==> config.mk <==
export PLATFORM = ihp-sg13g2
export DESIGN_NAME = mul4_rr_scheduler
export DESIGN_NICKNAME = d
export VERILOG_FILES = /design/src/rtl/mul4_pkg.sv /design/src/rtl/array_multiplier_4bit.sv /design/src/rtl/mul4_rr_scheduler.sv
export SDC_FILE = /design/constraint.sdc
export NUM_CORES = 1
export LEC_CHECK = 0
export BUFFER_PORTS_ARGS = -buffer_cell sg13g2_buf_2
export CAP_MARGIN = 40
export CORE_UTILIZATION = 50
export DETAILED_ROUTE_END_ITERATION = 12
export PLACE_DENSITY = 0.86
export SYNTH_ARGS = -nofsm -noshare
export SYNTH_HDL_FRONTEND = slang
export SYNTH_SLANG_ARGS = --single-unit
==> constraint.sdc <==
create_clock -name clk -period 1.3 [get_ports clk]
set_input_delay 0.195 -clock clk [delete_from_list [all_inputs] [get_ports clk]]
set_output_delay 0.195 -clock clk [all_outputs]
set_load 0.02 [all_outputs]
==> src/rtl/mul4_pkg.sv <==
// Shared types, widths and the round-robin priority helper for the mul4 scheduler
// and any other arbiter that needs the same fairness rule.
package mul4_pkg;

  localparam int OPW    = 4;
  localparam int PW     = 8;
  localparam int MAXREQ = 8;

  typedef enum logic [1:0] {
    IDLE = 2'd0,
    CALC = 2'd1,
    DONE = 2'd2
  } state_e;

  // Scans requesters from last+n down to last+1 (rotated modulo n); the final hit
  // is the one closest after last, so it wins. Returns -1 when nothing is requesting.
  function automatic int rr_pick(input logic [MAXREQ-1:0] req, input int last, input int n);
    int pick;
    int idx;
    pick = -1;
    idx  = 0;
    for (int k = MAXREQ; k >= 1; k--) begin
      if (k <= n) begin
        idx = (last + k) % n;
        if (req[3'(idx)]) begin
          pick = idx;
        end
      end
    end
    return pick;
  endfunction

endpackage

==> src/rtl/array_multiplier_4bit.sv <==
// Combinational 4x4 unsigned array multiplier: AND-gated partial product rows
// accumulated row by row into a full 8-bit product.
module array_multiplier_4bit
  import mul4_pkg::*;
(
  input  logic [OPW-1:0] A,
  input  logic [OPW-1:0] B,
  output logic [PW-1:0]  P
);

  logic [PW-1:0] pp  [OPW];
  logic [PW-1:0] acc [OPW];

  for (genvar r = 0; r < OPW; r++) begin : g_row
    assign pp[r] = {{(PW-OPW){1'b0}}, A & {OPW{B[r]}}} << r;
    if (r == 0) begin : g_first
      assign acc[r] = pp[r];
    end else begin : g_next
      assign acc[r] = acc[r-1] + pp[r];
    end
  end

  assign P = acc[OPW-1];

endmodule

==> src/rtl/mul4_rr_scheduler.sv <==
// Round-robin front end sharing one 4x4 array multiplier among NREQ requesters;
// one operation in flight, result returned with the owner's ID.
module mul4_rr_scheduler
  import mul4_pkg::*;
#(
  parameter  int NREQ = 4,
  localparam int IDW  = $clog2(NREQ)
) (
  input  logic                 clk,
  input  logic                 rst,
  input  logic [NREQ-1:0]      req_valid,
  input  logic [OPW*NREQ-1:0]  req_a,
  input  logic [OPW*NREQ-1:0]  req_b,
  output logic [NREQ-1:0]      req_ready,
  output logic                 res_valid,
  output logic [PW-1:0]        res_p,
  output logic [IDW-1:0]       res_id,
  input  logic                 res_ready,
  output logic                 busy,
  output logic [15:0]          done_cnt
);

  // Handshakes: a transfer happens on a rising edge where valid && ready are both
  // high; the producer holds valid and payload stable until then, and ready never
  // depends on anything downstream (req_ready has no path from res_ready).

  state_e           state_q, state_d;
  logic [OPW-1:0]   op_a_q, op_a_d;
  logic [OPW-1:0]   op_b_q, op_b_d;
  logic [IDW-1:0]   op_id_q, op_id_d;
  logic [IDW-1:0]   last_grant_q, last_grant_d;
  logic [PW-1:0]    res_p_q, res_p_d;
  logic [IDW-1:0]   res_id_q, res_id_d;
  logic             res_valid_q, res_valid_d;
  logic [15:0]      done_cnt_q, done_cnt_d;

  logic [OPW-1:0]   a_arr [NREQ];
  logic [OPW-1:0]   b_arr [NREQ];
  logic [OPW-1:0]   a_chain  [NREQ+1];
  logic [OPW-1:0]   b_chain  [NREQ+1];
  logic [IDW-1:0]   id_chain [NREQ+1];
  logic [NREQ-1:0]  grant;
  logic [OPW-1:0]   win_a;
  logic [OPW-1:0]   win_b;
  logic [IDW-1:0]   win_id;
  logic [PW-1:0]    mult_p;
  int               win_idx;

  assign win_idx = rr_pick(MAXREQ'(req_valid), int'(last_grant_q), NREQ);

  assign a_chain[0]  = '0;
  assign b_chain[0]  = '0;
  assign id_chain[0] = '0;

  // Grant is one-hot, so OR-ing the masked lanes selects the winner's operands.
  for (genvar g = 0; g < NREQ; g++) begin : g_lane
    assign a_arr[g]      = req_a[OPW*g +: OPW];
    assign b_arr[g]      = req_b[OPW*g +: OPW];
    assign grant[g]      = (win_idx == g);
    assign a_chain[g+1]  = a_chain[g] | (a_arr[g] & {OPW{grant[g]}});
    assign b_chain[g+1]  = b_chain[g] | (b_arr[g] & {OPW{grant[g]}});
    assign id_chain[g+1] = id_chain[g] | (grant[g] ? IDW'(g) : '0);
  end

  assign win_a  = a_chain[NREQ];
  assign win_b  = b_chain[NREQ];
  assign win_id = id_chain[NREQ];

  array_multiplier_4bit u_mult (
    .A (op_a_q),
    .B (op_b_q),
    .P (mult_p)
  );

  always_comb begin
    state_d      = state_q;
    op_a_d       = op_a_q;
    op_b_d       = op_b_q;
    op_id_d      = op_id_q;
    last_grant_d = last_grant_q;
    res_p_d      = res_p_q;
    res_id_d     = res_id_q;
    res_valid_d  = res_valid_q;
    done_cnt_d   = done_cnt_q;
    case (state_q)
      IDLE: begin
        if (|grant) begin
          state_d      = CALC;
          op_a_d       = win_a;
          op_b_d       = win_b;
          op_id_d      = win_id;
          last_grant_d = win_id;
        end
      end
      CALC: begin
        state_d     = DONE;
        res_p_d     = mult_p;
        res_id_d    = op_id_q;
        res_valid_d = 1'b1;
      end
      DONE: begin
        if (res_ready) begin
          state_d     = IDLE;
          res_valid_d = 1'b0;
          done_cnt_d  = done_cnt_q + 16'd1;
        end
      end
      default: begin
        state_d     = IDLE;
        res_valid_d = 1'b0;
      end
    endcase
  end

  always_ff @(posedge clk) begin
    if (rst) begin
      state_q      <= IDLE;
      op_a_q       <= '0;
      op_b_q       <= '0;
      op_id_q      <= '0;
      last_grant_q <= IDW'(NREQ - 1);
      res_p_q      <= '0;
      res_id_q     <= '0;
      res_valid_q  <= 1'b0;
      done_cnt_q   <= '0;
    end else begin
      state_q      <= state_d;
      op_a_q       <= op_a_d;
      op_b_q       <= op_b_d;
      op_id_q      <= op_id_d;
      last_grant_q <= last_grant_d;
      res_p_q      <= res_p_d;
      res_id_q     <= res_id_d;
      res_valid_q  <= res_valid_d;
      done_cnt_q   <= done_cnt_d;
    end
  end

  assign req_ready = (state_q == IDLE) ? grant : '0;
  assign res_valid = res_valid_q;
  assign res_p     = res_p_q;
  assign res_id    = res_id_q;
  assign busy      = (state_q != IDLE);
  assign done_cnt  = done_cnt_q;

endmodule
==> ihp-sg13g2_excerpts/config.mk <==
# Some lines of ihp-sg13g2/config.mk
# The design's config.mk overrides what is set with ?=.
export DONT_USE_CELLS += \
sg13g2_lgcp_1 \
sg13g2_sighold \
sg13g2_slgcp_1 \
sg13g2_dfrbp_2
export CORE_MARGIN ?= 17.5
export PLACE_DENSITY ?= 0.65
export MIN_ROUTING_LAYER    ?= Metal2
export MAX_ROUTING_LAYER    ?= Metal5
==> ihp-sg13g2_excerpts/tech.lef <==
# Some lines of ihp-sg13g2/lef/sg13g2_tech.lef
LAYER Metal1
  TYPE ROUTING ;
  DIRECTION HORIZONTAL ;
  PITCH 0.42 ;
  WIDTH 0.16 ;
END Metal1
LAYER Metal2
  TYPE ROUTING ;
  DIRECTION VERTICAL ;
  PITCH 0.48 ;
  WIDTH 0.20 ;
END Metal2
LAYER Metal3
  TYPE ROUTING ;
  DIRECTION HORIZONTAL ;
  PITCH 0.42 ;
  WIDTH 0.20 ;
END Metal3
LAYER Metal4
  TYPE ROUTING ;
  DIRECTION VERTICAL ;
  PITCH 0.48 ;
  WIDTH 0.20 ;
END Metal4
LAYER Metal5
  TYPE ROUTING ;
  DIRECTION HORIZONTAL ;
  PITCH 0.42 ;
  WIDTH 0.20 ;
END Metal5
# Some lines of ihp-sg13g2/lef/sg13g2_stdcell.lef
SITE CoreSite
  CLASS CORE ;
  SIZE 0.48 BY 3.78 ;
END CoreSite
==> ihp-sg13g2_excerpts/setRC.tcl <==
# Some lines of ihp-sg13g2/setRC.tcl
# kohm/um and pF/um, for estimates until the routed wires are extracted.
set_layer_rc -layer Metal2 -resistance 2.53519E-03 -capacitance 1.69121E-04
set_layer_rc -layer Metal3 -resistance 1.54329E-03 -capacitance 1.82832E-04
set_layer_rc -layer Metal4 -resistance 6.31424E-04 -capacitance 1.66454E-04
set_layer_rc -layer Metal5 -resistance 6.84051E-04 -capacitance 8.57431E-05
set_wire_rc -signal -resistance 2.07259E-03 -capacitance 1.73072E-04
set_wire_rc -clock -resistance 2.48603E-03 -capacitance 1.44812E-04
==> ihp-sg13g2_excerpts/cells.lib <==
/* Parts of the Liberty data used for synthesis and timing (excerpt, values as in the source).
   Cells: for some kinds of gate, the type with the most instances after synthesis of the first run.
   Some cells of the worst setup path after layout of the first run are included. Some of that
   path's arcs have their delay table, with only the index points near the path's slews and loads.
   Where several tables fit an arc's edges, the slowest sets its delay; tables that set no delay on
   this path are left out. Everything else is left out. */
/* ihp-sg13g2/lib/sg13g2_stdcell_typ_1p20V_25C.lib */
library (sg13g2_stdcell_typ_1p20V_25C) {
  delay_model : table_lookup;
  capacitive_load_unit (1,pf);
  leakage_power_unit : "1pW";
  time_unit : "1ns";
  voltage_unit : "1V";
  nom_temperature : 25;
  nom_voltage : 1.2;
  operating_conditions (sg13g2_stdcell_typ_1p20V_25C) {
    process : 1;
    temperature : 25;
    voltage : 1.2;
  }
  lu_table_template (TIMING_DELAY_7x7ds1) {
    variable_1 : input_net_transition;
    variable_2 : total_output_net_capacitance;
  }
  cell (sg13g2_a221oi_1) {
    area : 14.5152;
    pin (Y) {
      direction : "output";
      function : "!((A1*A2)+(B1*B2)+C1)";
      max_capacitance : 0.3;
      timing () {
        related_pin : "A2";
        timing_sense : negative_unate;
        timing_type : combinational;
        when : "(A1 * B1 * !B2 * !C1)";
        cell_rise (TIMING_DELAY_7x7ds1) {
          index_1 ("0.0186, 0.0966, 0.174");
          index_2 ("0.001, 0.0234");
          values ( \
            "0.118621, 0.318279", \
            "0.148888, 0.349803", \
            "0.16945, 0.373222" \
          );
        }
      }
    }
    pin (A1) {
      direction : "input";
      capacitance : 0.00296655;
    }
    pin (A2) {
      direction : "input";
      capacitance : 0.00300247;
    }
    pin (B1) {
      direction : "input";
      capacitance : 0.00292453;
    }
    pin (B2) {
      direction : "input";
      capacitance : 0.00302059;
    }
    pin (C1) {
      direction : "input";
      capacitance : 0.0028559;
    }
  }
  cell (sg13g2_dfrbpq_1) {
    area : 48.9888;
    cell_leakage_power : 510.516;
    pin (Q) {
      direction : "output";
      function : "IQ";
      max_capacitance : 0.3;
    }
    pin (CLK) {
      direction : "input";
      capacitance : 0.00276968;
    }
    pin (D) {
      direction : "input";
      capacitance : 0.00141962;
    }
    pin (RESET_B) {
      direction : "input";
      capacitance : 0.00508666;
    }
    ff (IQ,IQN) {
      clear : "RESET_B'";
      clocked_on : "CLK";
      next_state : "D";
    }
  }
  cell (sg13g2_mux2_2) {
    area : 19.9584;
    pin (X) {
      direction : "output";
      function : "(!S*A0)+(S*A1)";
      max_capacitance : 0.6;
      timing () {
        related_pin : "S";
        timing_sense : negative_unate;
        timing_type : combinational;
        when : "(A0 * !A1)";
        cell_fall (TIMING_DELAY_7x7ds1) {
          index_1 ("0.0966, 0.174, 0.3294");
          index_2 ("0.001, 0.0468");
          values ( \
            "0.193317, 0.272163", \
            "0.214624, 0.293276", \
            "0.245266, 0.323874" \
          );
        }
      }
    }
    pin (A0) {
      direction : "input";
      capacitance : 0.00277208;
    }
    pin (A1) {
      direction : "input";
      capacitance : 0.00287527;
    }
    pin (S) {
      direction : "input";
      capacitance : 0.00504218;
    }
  }
  cell (sg13g2_nand2_1) {
    area : 7.2576;
    cell_leakage_power : 81.2456;
    pin (Y) {
      direction : "output";
      function : "!(A*B)";
      max_capacitance : 0.3;
    }
    pin (A) {
      direction : "input";
      capacitance : 0.00288593;
    }
    pin (B) {
      direction : "input";
      capacitance : 0.00297812;
    }
  }
  cell (sg13g2_nor2_1) {
    area : 7.2576;
    cell_leakage_power : 82.9235;
    pin (Y) {
      direction : "output";
      function : "!(A+B)";
      max_capacitance : 0.3;
    }
    pin (A) {
      direction : "input";
      capacitance : 0.00304068;
    }
    pin (B) {
      direction : "input";
      capacitance : 0.00291906;
    }
  }
  cell (sg13g2_nor2b_1) {
    area : 9.072;
    pin (Y) {
      direction : "output";
      function : "!(A+!B_N)";
      max_capacitance : 0.3;
      timing () {
        related_pin : "B_N";
        timing_sense : positive_unate;
        timing_type : combinational;
        cell_rise (TIMING_DELAY_7x7ds1) {
          index_1 ("0.0186, 0.0966");
          index_2 ("0.001, 0.0234");
          values ( \
            "0.0718906, 0.203199", \
            "0.105429, 0.236985" \
          );
        }
      }
    }
    pin (A) {
      direction : "input";
      capacitance : 0.00292348;
    }
    pin (B_N) {
      direction : "input";
      capacitance : 0.00226593;
    }
  }
  cell (sg13g2_o21ai_1) {
    area : 9.072;
    pin (Y) {
      direction : "output";
      function : "!((A1+A2)*B1)";
      max_capacitance : 0.3;
      timing () {
        related_pin : "A2";
        timing_sense : negative_unate;
        timing_type : combinational;
        cell_rise (TIMING_DELAY_7x7ds1) {
          index_1 ("0.0186, 0.0966");
          index_2 ("0.001, 0.0234, 0.039");
          values ( \
            "0.0584838, 0.216364, 0.323736", \
            "0.0878974, 0.251992, 0.359716" \
          );
        }
      }
    }
    pin (A1) {
      direction : "input";
      capacitance : 0.00337155;
    }
    pin (A2) {
      direction : "input";
      capacitance : 0.0033406;
    }
    pin (B1) {
      direction : "input";
      capacitance : 0.00320963;
    }
  }
}
Use of the excerpt's cells after synthesis of the first run
- cells by type (library cell ; number ; total area (um2)):
    dfrbpq_1 ; 41 ; 2008.5
    nor2_1 ; 39 ; 283.0
    nand2_1 ; 32 ; 232.2
    o21ai_1 ; 23 ; 208.7
    a221oi_1 ; 22 ; 319.3
    nor2b_1 ; 7 ; 63.5
    mux2_2 ; 1 ; 20.0
    other types (26) ; 157 ; 1706.8
    total ; 322 ; 4842.1

Slew, load and delay along the final worst setup path of the first run
Loads are pin plus wire capacitance. Wire resistance can move a delay away from a plain table lookup.
- path kind: register to register
- clock arrival at the launching flip-flop: 0.2271 ns
- arc by arc (library cell ; arc ; edges ; input wire delay (ns) ; input slew (ns) ; output load (pF) ; cell delay (ns) ; arrival at the output (ns)):
    dfrbpq_2 ; CLK -> Q ; rise -> rise ; 0.0000 ; 0.0467 ; 0.0306 ; 0.2273 ; 0.4544
    a21o_1 ; A1 -> X ; rise -> rise ; 0.0003 ; 0.0730 ; 0.0142 ; 0.1475 ; 0.6023
    nand2_2 ; B -> Y ; rise -> fall ; 0.0003 ; 0.0704 ; 0.0125 ; 0.0765 ; 0.6791
    a221oi_1 ; A2 -> Y ; fall -> rise ; 0.0001 ; 0.0519 ; 0.0107 ; 0.2184 ; 0.8976
    mux2_2 ; S -> X ; rise -> fall ; 0.0000 ; 0.2031 ; 0.0074 ; 0.2314 ; 1.1290
    a221oi_1 ; A2 -> Y ; fall -> rise ; 0.0001 ; 0.0428 ; 0.0094 ; 0.2029 ; 1.3319
    nor4_2 ; C -> Y ; rise -> fall ; 0.0001 ; 0.1799 ; 0.0102 ; 0.0918 ; 1.4238
    o21ai_1 ; A2 -> Y ; fall -> rise ; 0.0001 ; 0.0584 ; 0.0031 ; 0.0888 ; 1.5128
    nor2b_1 ; B_N -> Y ; rise -> rise ; 0.0000 ; 0.0722 ; 0.0022 ; 0.1020 ; 1.6148
- arrival: 1.6148 ns
- data required time: 1.4040 ns
- setup slack: -0.2108 ns

==> impl_metrics.csv, run 1 <==
group,metric,value,unit
placed_design,placedCellCount,515,
clock_network,clock_tree.root_cell,"sg13g2_buf_4",
power_and_ir_drop,switchingPower,780,uW
critical_path,crit_path_start_kind,"register",
grt,grt_start_max_net_pins,9,
logic_synthesis,yosysWarningCount,1,
logic_synthesis,synthesis.instances,322,
sta,fin_worst_hold_slack,0.140,ns
floorplan,initial_core_util,0.523,
sta,post-route-period-util,1.16,
floorplan,fp.dieArea,17800,um2
detailed_routing,detailroute.via_count,3154,
logic_synthesis,synth_top_cells_by_area,"sg13g2_dfrbpq_1 (41%), sg13g2_a221oi_1 (6.6%), sg13g2_nor2_1 (5.8%)",
floorplan,dieHeight,133,um
detailed_routing,antenna_left,0,
sta,final_hold_viol_count,0,
logic_synthesis,yosys_most_used_dff,"sg13g2_dfrbpq_1",
sta,fin_ws,-0.211,ns
grt,grt_first_pass_wirelength,18.6,mm
detailed_routing,drt_wl_total,12.2,mm
critical_path,critPathMaxFanout,5,
grt,grt.overflow.total,0,
logic_synthesis,synth.most_common_cell,"sg13g2_dfrbpq_1",
logic_synthesis,synth_largest_type_area_fraction,0.415,
critical_path,regToRegStartpoint,"op_a_q[0]$_SDFFE_PP0P_",
critical_path,critical_path_cell_by_cell,"a21o_1, nand2_2, a221oi_1, mux2_2, a221oi_1, nor4_2, o21ai_1, nor2b_1",
critical_path,worst_r2r_path_depth,8,
logic_synthesis,syn-cell-area,4840,um2
critical_path,setup.reg_to_reg.worst_slack,-0.21,ns
power_and_ir_drop,seq_power_share,0.588,
cells_and_area,synthToLayoutAreaGrowth,39.9,%
floorplan,placement_rows,25,
cells_and_area,layoutNonFillerInstCount,547,
grt,number_of_antenna_violations_at_the_first_check_in_global_routing,0,
critical_path,setup.worst_path.class,"reg -> reg",
placed_design,port_buffers,70,
cells_and_area,post_route_cells_drive_above_1_share,0.227,
critical_path,timing.critical_path.to,"res_p[7]$_SDFFE_PP0P_",
power_and_ir_drop,p_per_area,475,nW/um2
critical_path,critPathRequiredTime,1.40,ns
cells_and_area,fin_util,0.732,
detailed_routing,detailedRoute.firstIterationViolations,248,
sta,maxSlewViolCount,0,
sta,setup_repair_after_global_routing_missed_its_margin,"true",
clock_network,path_clk_slew,0.05,ns
power_and_ir_drop,ir_drop,5050,uV
sta,finalClockSkew,0.00575,ns
placed_design,dp.final_hpwl,9.42,mm
sta,setup_viol_count_final,8,
logic_synthesis,synthDominantAreaCellType,"sg13g2_dfrbpq_1",
detailed_routing,route.detailed.wl_per_inst,22.2,um
grt,first_global_vias,2990,
floorplan,num_tap_cells,0,
sta,timing.slew.headroom,0.873,
status,violated_checks,"setup timing",
logic_synthesis,yosys_reg_bits,41,
cells_and_area,fin_nets,581,
critical_path,arrival,1.61,ns
clock_network,worst_skew_pair.late_latency,0.23,ns
floorplan,die_x,133,um
critical_path,slowest_delay,0.23,ns
sta,tns,-0.815,ns
power_and_ir_drop,p_leak,0.199,uW
power_and_ir_drop,power_switching_share,0.243,
sta,worstMarginPinSlew,0.318,ns
clock_network,cts_tree,"built",
detailed_routing,detail_route.vias_per_cell,5.77,
placed_design,place_congestion,0.494,
detailed_routing,detail_route.drc_violations,0,
cells_and_area,antenna_cells_inserted,0,
floorplan,io_pins,71,
power_and_ir_drop,clock_power_share,0.177,
logic_synthesis,synth.cells.most_frequent,"sg13g2_dfrbpq_1 (41), sg13g2_nor2_1 (39), sg13g2_nand2_1 (32)",
clock_network,cts.sink_count,41,
logic_synthesis,ys_types,33,
sta,min_period,1.51,ns
worst_hold_path,timing.hold.worst.class,"in -> reg",
critical_path,cp_common_cell,"sg13g2_a221oi_1",
clock_network,htreeDepth,3,
critical_path,end_kind,"register",
critical_path,crit_slowest_cell,"sg13g2_dfrbpq_2",
critical_path,crit-reg2reg-capture,"res_p[7]$_SDFFE_PP0P_",
logic_synthesis,synth.avg_cell_area,15.0,um2
job,drv_cap,0,
worst_hold_path,hold_path.startpoint,"rst",
detailed_routing,metal3RoutedLength,4.19,mm
power_and_ir_drop,power.combinational.fraction,0.235,
sta,drv_fanout,0,
cells_and_area,fill_cells,421,
detailed_routing,metal4_length,963,um
power_and_ir_drop,cell_internal_pwr,2440,uW
floorplan,coreArea,9250,um2
logic_synthesis,synth-seq-area-share,0.415,
grt,track_usage,0.0921,
status,run_status,"complete, but fails checks",
critical_path,timing.critical_path.from,"op_a_q[0]$_SDFFE_PP0P_",
detailed_routing,wirelength_metal2,6.98,mm
detailed_routing,detailedRoute.firstPassIterationCount,4,
sta,clock.fmax,662,MHz
clock_network,clk_path_buf_depth,2,
clock_network,num_cts_buffers,9,
clock_network,cts-hold-fix-buffers,0,
-- metal layers --
layer   share of wire  GRT usage
Metal2           0.57      0.262
Metal3           0.34      0.120
Metal4          0.079    0.00477
Metal5         0.0025          0
-- worst min path at each step --
stage	to	cells past startpoint
floorplan	res_id[1]$_SDFFE_PP0P_	2
global placement	res_p[0]$_SDFFE_PP0P_	2
detailed placement	res_p[0]$_SDFFE_PP0P_	2
CTS	res_p[1]$_SDFFE_PP0P_	2
global route	res_p[1]$_SDFFE_PP0P_	2
finish	res_p[1]$_SDFFE_PP0P_	2
-- critical path: cells and delay by family, from the launching register on --
kind	cells	cell delay [ns]
AO/OA/AOI/OAI	4	0.66
AND/OR/NAND/NOR	3	0.27
flip-flops	1	0.23
multiplexers	1	0.23
-- registers in the layout (all words and copies together) (netlist names), 2 cells and up --
| register | count |
|---|---|
| last_grant_q | 2 |
| res_id | 2 |
| res_p | 8 |
| op_a_q | 4 |
| op_b_q | 4 |
| done_cnt | 16 |
| state_q | 2 |
| op_id_q | 2 |
-- cells in the final DEF (no fill, tap or decap), types with 5 or more instances in the layout --
cell type,count
sg13g2_nand3_1,6
sg13g2_a221oi_1,22
sg13g2_nor2_1,37
sg13g2_dfrbpq_2,10
sg13g2_a21o_1,8
sg13g2_nand2_1,28
sg13g2_o21ai_1,23
sg13g2_a21oi_1,22
sg13g2_buf_8,9
sg13g2_and2_1,8
sg13g2_nand2_2,6
sg13g2_nor2b_1,6
sg13g2_buf_1,102
sg13g2_a22oi_1,14
sg13g2_or2_1,5
sg13g2_xnor2_1,13
sg13g2_nand3b_1,5
sg13g2_tiehi,41
sg13g2_nor3_1,10
sg13g2_xor2_1,9
sg13g2_buf_4,10
sg13g2_dfrbpq_1,31
sg13g2_buf_2,74
sg13g2_inv_1,22
-- stage by stage --
step	power [uW]	area (um2)	setup slack [ns]
global placement	2550	6330	-0.113
CTS	3160	6650	-0.165
floorplan	2310	5140	-0.150
global route	3360	6780	-0.300
detailed placement	2570	6330	-0.189
finish	3220	6780	-0.211
-- what timing repair did --
item / CTS / global route
pin swaps: 14 / 18
gates resized for setup: 16 / 15
endpoints found under the setup margin: 9 / 29
setup buffers: 13 / 10
-- layout make-up --
cell class | instances | area, um2 | share of cell area
Tie cell | 41 | 298 | 0.0439
Clock inverter | 7 | 38.1 | 0.00562
Sequential cell | 41 | 2030 | 0.299
Multi-Input combinational cell | 247 | 2560 | 0.377
Timing Repair Buffer | 186 | 1640 | 0.242
Inverter | 16 | 88.9 | 0.0131
Clock buffer | 9 | 131 | 0.0193
-- cell families after synthesis --
| kind of cell | Yosys count | synth area share |
|---|---|---|
| buf+inv | 33 | 0.0667 |
| flops | 41 | 0.415 |
| compound gates | 91 | 0.206 |
| simple gates | 133 | 0.241 |
| mux | 1 | 0.00412 |
| other cells | 1 | 0.00150 |
| xor+xnor | 22 | 0.0659 |
-- power groups by stage --
stage	clock network (uW)	registers (uW)	logic, uW
after CTS	583	1880	699
final	569	1890	757
after global routing	636	1890	829
after global placement	0	1890	657
after detailed placement	0	1890	680
after floorplan	0	1890	416
No activity file was read; power rests on OpenSTA's default activity.
==> run 2: changes to the inputs <==
- CELL_PAD_IN_SITES_DETAIL_PLACEMENT: default -> 0
- CELL_PAD_IN_SITES_GLOBAL_PLACEMENT: default -> 2
- CORE_UTILIZATION: 50 -> 31
- CTS_CLUSTER_DIAMETER: default -> 200
- PLACE_DENSITY: 0.86 -> 0.85
==> run 2 against run 1 <==
  * The run still ends with setup timing unresolved
  * Global-route usage is 3.2 points lower
  * Routed wire length is 7.7% lower
  * Clock power is 0.9% higher
  * Combinational power is 3.4% lower
  * Design area is 0.54% lower
  * Critical endpoint unchanged
  * Largest cell class unchanged
  * Highest routed layer is now Metal4
==> impl_metrics.csv, run 2 (same netlist as run 1, synthesis figures left out) <==
group,metric,value,unit
sta,setup_viol_count_final,7,
clock_network,clock_tree.root_cell,"sg13g2_buf_4",
clock_network,cts_tree,"built",
sta,timing.slew.headroom,0.908,
worst_hold_path,hold_path_end,"op_id_q[1]$_SDFFE_PP0P_",
sta,finalClockSkew,0.00612,ns
sta,post-route-period-util,1.11,
clock_network,clk_path_buf_depth,2,
critical_path,crit-reg2reg-capture,"res_p[7]$_SDFFE_PP0P_",
status,violated_checks,"setup timing",
detailed_routing,detailedRoute.firstPassIterationCount,4,
placed_design,detailedPlace.worstSlack,-0.149,ns
cells_and_area,multi_input_area,2550,um2
sta,worstMarginPinSlew,0.232,ns
critical_path,crit_slowest_cell,"sg13g2_dfrbpq_2",
grt,track_usage,0.0600,
critical_path,end_kind,"register",
power_and_ir_drop,p_per_area,472,nW/um2
cells_and_area,antenna_cells_inserted,0,
placed_design,port_buffers,70,
sta,min_period,1.44,ns
sta,final_hold_viol_count,0,
grt,grt_first_pass_wirelength,18.1,mm
detailed_routing,antenna_left,0,
floorplan,coreArea,15000,um2
placed_design,place_congestion,0.497,
grt,grt_start_max_net_pins,9,
floorplan,placement_rows,32,
cells_and_area,largest_register_ffs,16,
sta,drv_fanout,0,
worst_hold_path,timing.hold.worst.class,"in -> reg",
critical_path,setup.reg_to_reg.worst_slack,-0.14,ns
critical_path,arrival,1.55,ns
critical_path,critPathRequiredTime,1.41,ns
power_and_ir_drop,ir_drop,7450,uV
clock_network,worst_skew_pair.late_latency,0.22,ns
worst_hold_path,hold_path.startpoint,"rst",
sta,clock.fmax,694,MHz
critical_path,worst_r2r_path_depth,10,
clock_network,path_clk_slew,0.05,ns
cells_and_area,layout.area.seq,2030,um2
detailed_routing,detail_route.drc_violations,0,
detailed_routing,drt_wl_total,11.2,mm
sta,maxSlewViolCount,0,
detailed_routing,detailroute.via_count,2895,
critical_path,setup.worst_path.class,"reg -> reg",
sta,setup_repair_after_global_routing_missed_its_margin,"true",
cells_and_area,post_route_cells_drive_above_1_share,0.226,
critical_path,crit_path_start_kind,"register",
grt,grt.overflow.total,0,
power_and_ir_drop,p_leak,0.542,uW
floorplan,num_tap_cells,0,
placed_design,dp.final_hpwl,9.28,mm
floorplan,io_pins,71,
critical_path,critical_path_cell_by_cell,"buf_4, buf_1, and2_1, a21oi_1, or2_1, mux2_2, a221oi_1, nor4_2, o21ai_1, nor2b_1",
critical_path,regToRegStartpoint,"op_a_q[1]$_SDFFE_PP0P_",
floorplan,die_x,160,um
critical_path,slowest_delay,0.21,ns
detailed_routing,detail_route.vias_per_cell,5.27,
cells_and_area,fill_cells,964,
clock_network,cts.sink_count,41,
placed_design,placed_area,6400,um2
floorplan,initial_core_util,0.322,
sta,fin_ws,-0.140,ns
critical_path,critPathMaxFanout,8,
cells_and_area,fin_nets,583,
cells_and_area,layout_common_cells,"sg13g2_buf_1 (102), sg13g2_buf_2 (78), sg13g2_tiehi (41), sg13g2_nor2_1 (37), sg13g2_dfrbpq_1 (31)",
worst_hold_path,hold_path_depth,2,
job,drv_cap,0,
detailed_routing,route.detailed.wl_per_inst,20.4,um
cells_and_area,fin_util,0.448,
grt,first_global_vias,2914,
status,run_status,"complete, but fails checks",
grt,number_of_antenna_violations_at_the_first_check_in_global_routing,0,
clock_network,htreeDepth,3,
cells_and_area,layout_commonest_cell,"sg13g2_buf_1",
cells_and_area,layout.cell_area.non_filler,6740,um2
cells_and_area,synthToLayoutAreaGrowth,39.2,%
detailed_routing,detailedRoute.firstIterationViolations,208,
floorplan,fp.dieArea,25600,um2
clock_network,num_cts_buffers,9,
floorplan,dieHeight,160,um
-- run 2: area by class of cell --
type,instances,share of cell area
Multi-Input combinational cell,247,0.378
Tie cell,41,0.0441
Timing Repair Buffer,188,0.239
Clock inverter,7,0.00565
Inverter,16,0.0132
Clock buffer,9,0.0194
Sequential cell,41,0.301
-- run 2: report_power, final --
| part | internal, uW | switching (uW) | total [uW] |
|---|---|---|---|
| registers | 1820 | 54.8 | 1880 |
| logic | 337 | 394 | 731 |
| clock network | 271 | 303 | 574 |
| total | 2430 | 752 | 3180 |
-- run 2: worst max path at each step --
stage,end,slack [ns],cells after the start,start
floorplan,res_p[7]$_SDFFE_PP0P_,-0.15,8,op_a_q[0]$_SDFFE_PP0P_
global placement,done_cnt[15]$_SDFFE_PP0P_,-0.12,9,res_ready
detailed placement,done_cnt[15]$_SDFFE_PP0P_,-0.15,9,res_ready
CTS,res_p[6]$_SDFFE_PP0P_,-0.14,8,op_a_q[0]$_SDFFE_PP0P_
global route,res_p[6]$_SDFFE_PP0P_,-0.27,10,op_a_q[1]$_SDFFE_PP0P_
finish,res_p[7]$_SDFFE_PP0P_,-0.14,10,op_a_q[1]$_SDFFE_PP0P_
-- run 2: worst max-delay path, delay by kind of cell (launching register included) --
| family | cells | cell delay (ns) |
|---|---|---|
| mux | 1 | 0.14 |
| flops | 1 | 0.21 |
| simple gates | 4 | 0.41 |
| compound gates | 3 | 0.38 |
| buf+inv | 2 | 0.20 |
-- run 2: stage by stage --
stage / total power, uW / TNS, ns / std cells / hold WS [ns]
after floorplan: 2310 / -0.558 / 362 / 0.273
after global placement: 2580 / -0.702 / 522 / 0.285
after detailed placement: 2590 / -0.877 / 522 / 0.286
after CTS: 3190 / -0.763 / 548 / 0.130
after global routing: 3370 / -1.32 / 549 / 0.125
final: 3180 / -0.488 / 549 / 0.138
-- run 2: what timing repair did --
action	CTS	global route
pin swaps	11	16
resized for setup	9	16
setup buffers	10	7
endpoints found under the setup margin	9	22
hold buffers	0	0
-- run 2: per-layer routing --
metal	GRT usage	routed length, um
Metal3	0.0841	4310
Metal4	0	196
Metal5	0	0
Metal2	0.166	6720
==> run 3: changes to the inputs <==
- BUFFER_PORTS_ARGS: -buffer_cell sg13g2_buf_2 -> default
- CORE_UTILIZATION: 31 -> 36
- DONT_BUFFER_PORTS: default -> 1
- PLACE_DENSITY: 0.85 -> 0.86
==> run 3 against run 2 <==
  * Register-to-register slack hardly changed
  * Final cell count is 13% lower
  * Critical path type unchanged
  * Routed wire length is 1.5% lower
  * Critical endpoint is now res_p[6]$_SDFFE_PP0P_
  * Setup slack lost 0.00079 ns
  * The flow still finishes with violations (setup timing)
  * Largest power group unchanged
==> impl_metrics.csv, run 3 (same netlist as run 1, synthesis figures left out) <==
group,metric,value,unit
clock_network,htreeDepth,3,
placed_design,port_buffers,0,
power_and_ir_drop,p_leak,0.457,uW
floorplan,dieHeight,151,um
sta,post-route-period-util,1.11,
status,violated_checks,"setup timing",
critical_path,crit_path_start_kind,"register",
cells_and_area,fin_nets,514,
placed_design,detailedPlace.worstSlack,-0.194,ns
cells_and_area,post_route_cells_drive_above_1_share,0.148,
cells_and_area,layout_common_cells,"sg13g2_buf_1 (95), sg13g2_tiehi (41), sg13g2_nor2_1 (35), sg13g2_dfrbpq_1 (31), sg13g2_nand2_1 (28)",
clock_network,num_cts_buffers,9,
floorplan,io_pins,71,
grt,grt_start_max_net_pins,38,
sta,fin_ws,-0.141,ns
critical_path,worst_r2r_path_depth,10,
clock_network,cts_tree,"built",
sta,setup_viol_count_final,7,
detailed_routing,detailedRoute.firstIterationViolations,149,
critical_path,worst-path-stages,10,
critical_path,critPathMaxFanout,5,
clock_network,clk_path_buf_depth,2,
detailed_routing,wirelength_metal2,6.39,mm
detailed_routing,detail_route.vias_per_cell,5.75,
status,run_status,"complete, but fails checks",
sta,worstMarginPinSlew,0.316,ns
detailed_routing,dr.max_layer_used,"Metal4",
sta,drv_fanout,0,
detailed_routing,route.detailed.wl_per_inst,23.0,um
grt,number_of_antenna_violations_at_the_first_check_in_global_routing,0,
grt,grt.overflow.total,0,
floorplan,placement_rows,30,
critical_path,critical_path_cell_by_cell,"a21o_1, buf_1, buf_1, nand3_1, nand3_1, a21o_1, a221oi_1, nor4_2, xnor2_1, a21oi_1",
detailed_routing,metal4_length,361,um
detailed_routing,detail_route.drc_violations,0,
power_and_ir_drop,ir_drop,10600,uV
sta,tns,-0.692,ns
detailed_routing,drt_wl_total,11.1,mm
cells_and_area,fill_cells,806,
grt,first_global_vias,2698,
placed_design,dp.final_hpwl,8.79,mm
grt,track_usage,0.0680,
detailed_routing,metal3RoutedLength,4.31,mm
sta,final_hold_viol_count,0,
critical_path,critPathTopFamily,"compound AO/OA/AOI/OAI gates",
cells_and_area,antenna_cells_inserted,0,
detailed_routing,antenna_left,0,
placed_design,placed_area,5680,um2
critical_path,slowest_delay,0.22,ns
job,drv_cap,0,
floorplan,fp.dieArea,22800,um2
floorplan,coreArea,13100,um2
critical_path,critPathRequiredTime,1.41,ns
floorplan,die_x,151,um
clock_network,path_clk_slew,0.05,ns
sta,min_period,1.44,ns
grt,grt_first_pass_wirelength,17.4,mm
clock_network,cts-hold-fix-buffers,0,
sta,timing.slew.headroom,0.874,
cells_and_area,synthToLayoutAreaGrowth,27.4,%
clock_network,cts.sink_count,41,
floorplan,initial_core_util,0.369,
cells_and_area,layout.cell_area.non_filler,6170,um2
critical_path,end_kind,"register",
critical_path,worstPathBufferInverterCount,2,
sta,setup_repair_after_global_routing_missed_its_margin,"true",
detailed_routing,detailroute.via_count,2761,
sta,clock.fmax,694,MHz
floorplan,num_tap_cells,0,
worst_hold_path,timing.hold.worst.class,"in -> reg",
critical_path,setup.worst_path.class,"reg -> reg",
sta,finalClockSkew,0.00680,ns
clock_network,worst_skew_pair.late_latency,0.23,ns
detailed_routing,detailedRoute.firstPassIterationCount,4,
clock_network,clock_tree.root_cell,"sg13g2_buf_4",
cells_and_area,layout_commonest_cell,"sg13g2_buf_1",
critical_path,arrival,1.55,ns
cells_and_area,largest_register_ffs,16,
sta,maxSlewViolCount,0,
placed_design,place_congestion,0.501,
power_and_ir_drop,p_per_area,507,nW/um2
critical_path,crit_slowest_cell,"sg13g2_dfrbpq_2",
worst_hold_path,hold_path_depth,1,
[run 3: cell types whose count changed in the layout (fill, tap and decap cells not counted), moves of 2 or more]
cell | before | now
sg13g2_buf_1 | 102 | 95
sg13g2_nor2_2 | 2 | 4
sg13g2_nor3_2 | 2 | 4
sg13g2_nor2_1 | 37 | 35
sg13g2_buf_2 | 78 | 15
sg13g2_nor2b_2 | 0 | 2
sg13g2_nor3_1 | 10 | 8
sg13g2_nor2b_1 | 7 | 5
[run 3: what timing repair did]
action                                  CTS  global route
setup buffers                            14             9
endpoints found under the hold margin     0             1
resized for setup                        24            18
pin swaps                                11            18
endpoints found under the setup margin   14            25
[run 3: per-stage QoR]
| step | utilization | power [uW] | std cells | hold slack, ns |
|---|---|---|---|---|
| 5_1_grt | 0.470 | 3300 | 480 | -0.00211 |
| 3_3_place_gp | 0.433 | 2480 | 445 | 0.267 |
| 6_report | 0.470 | 3130 | 480 | 0.0157 |
| 3_5_place_dp | 0.433 | 2490 | 445 | 0.269 |
| 2_1_floorplan | - | 2310 | 362 | 0.273 |
| 4_1_cts | 0.461 | 3110 | 475 | 0.0190 |
[run 3: layer usage]
| metal | vias to the layer above | global-route usage |
|---|---|---|
| Metal3 | 78 | 0.0980 |
| Metal1 | 1441 | - |
| Metal5 | - | 0 |
| Metal2 | 1242 | 0.184 |
| Metal4 | 0 | 0 |
[run 3: worst paths after layout]
path | startpoint | to | slack [ns]
hold / removal | rst | res_p[0]$_SDFFE_PP0P_ | 0.02
hold reg to reg | op_id_q[1]$_SDFFE_PP0P_ | res_id[1]$_SDFFE_PP0P_ | 0.30
setup / recovery | op_a_q[1]$_SDFFE_PP0P_ | res_p[6]$_SDFFE_PP0P_ | -0.14
setup reg to reg | op_a_q[1]$_SDFFE_PP0P_ | res_p[6]$_SDFFE_PP0P_ | -0.14
[run 3: cell type report]
type | instances | area (um2) | area share
tie | 41 | 298 | 0.0482
multi-input combinational | 247 | 2580 | 0.419
timing repair buffer | 119 | 1000 | 0.162
sequential | 41 | 2030 | 0.329
inverter | 16 | 90.7 | 0.0147
clock inverter | 7 | 38.1 | 0.00618
clock buffer | 9 | 131 | 0.0212
[run 3: where the power goes]
part | internal, uW | switching [uW] | total, uW
Sequential | 1820 | 72.3 | 1900
Combinational | 294 | 365 | 659
Clock | 271 | 303 | 574
Total | 2390 | 740 | 3130
[run 3: worst reg2reg max path: stages, from the launching register on]
cell and delay [ns]:
sg13g2_dfrbpq_2 0.22, sg13g2_a21o_1 0.14, sg13g2_buf_1 0.09, sg13g2_buf_1 0.09
sg13g2_nand3_1 0.13, sg13g2_nand3_1 0.08, sg13g2_a21o_1 0.13, sg13g2_a221oi_1 0.08
sg13g2_nor4_2 0.18, sg13g2_xnor2_1 0.13, sg13g2_a21oi_1 0.07
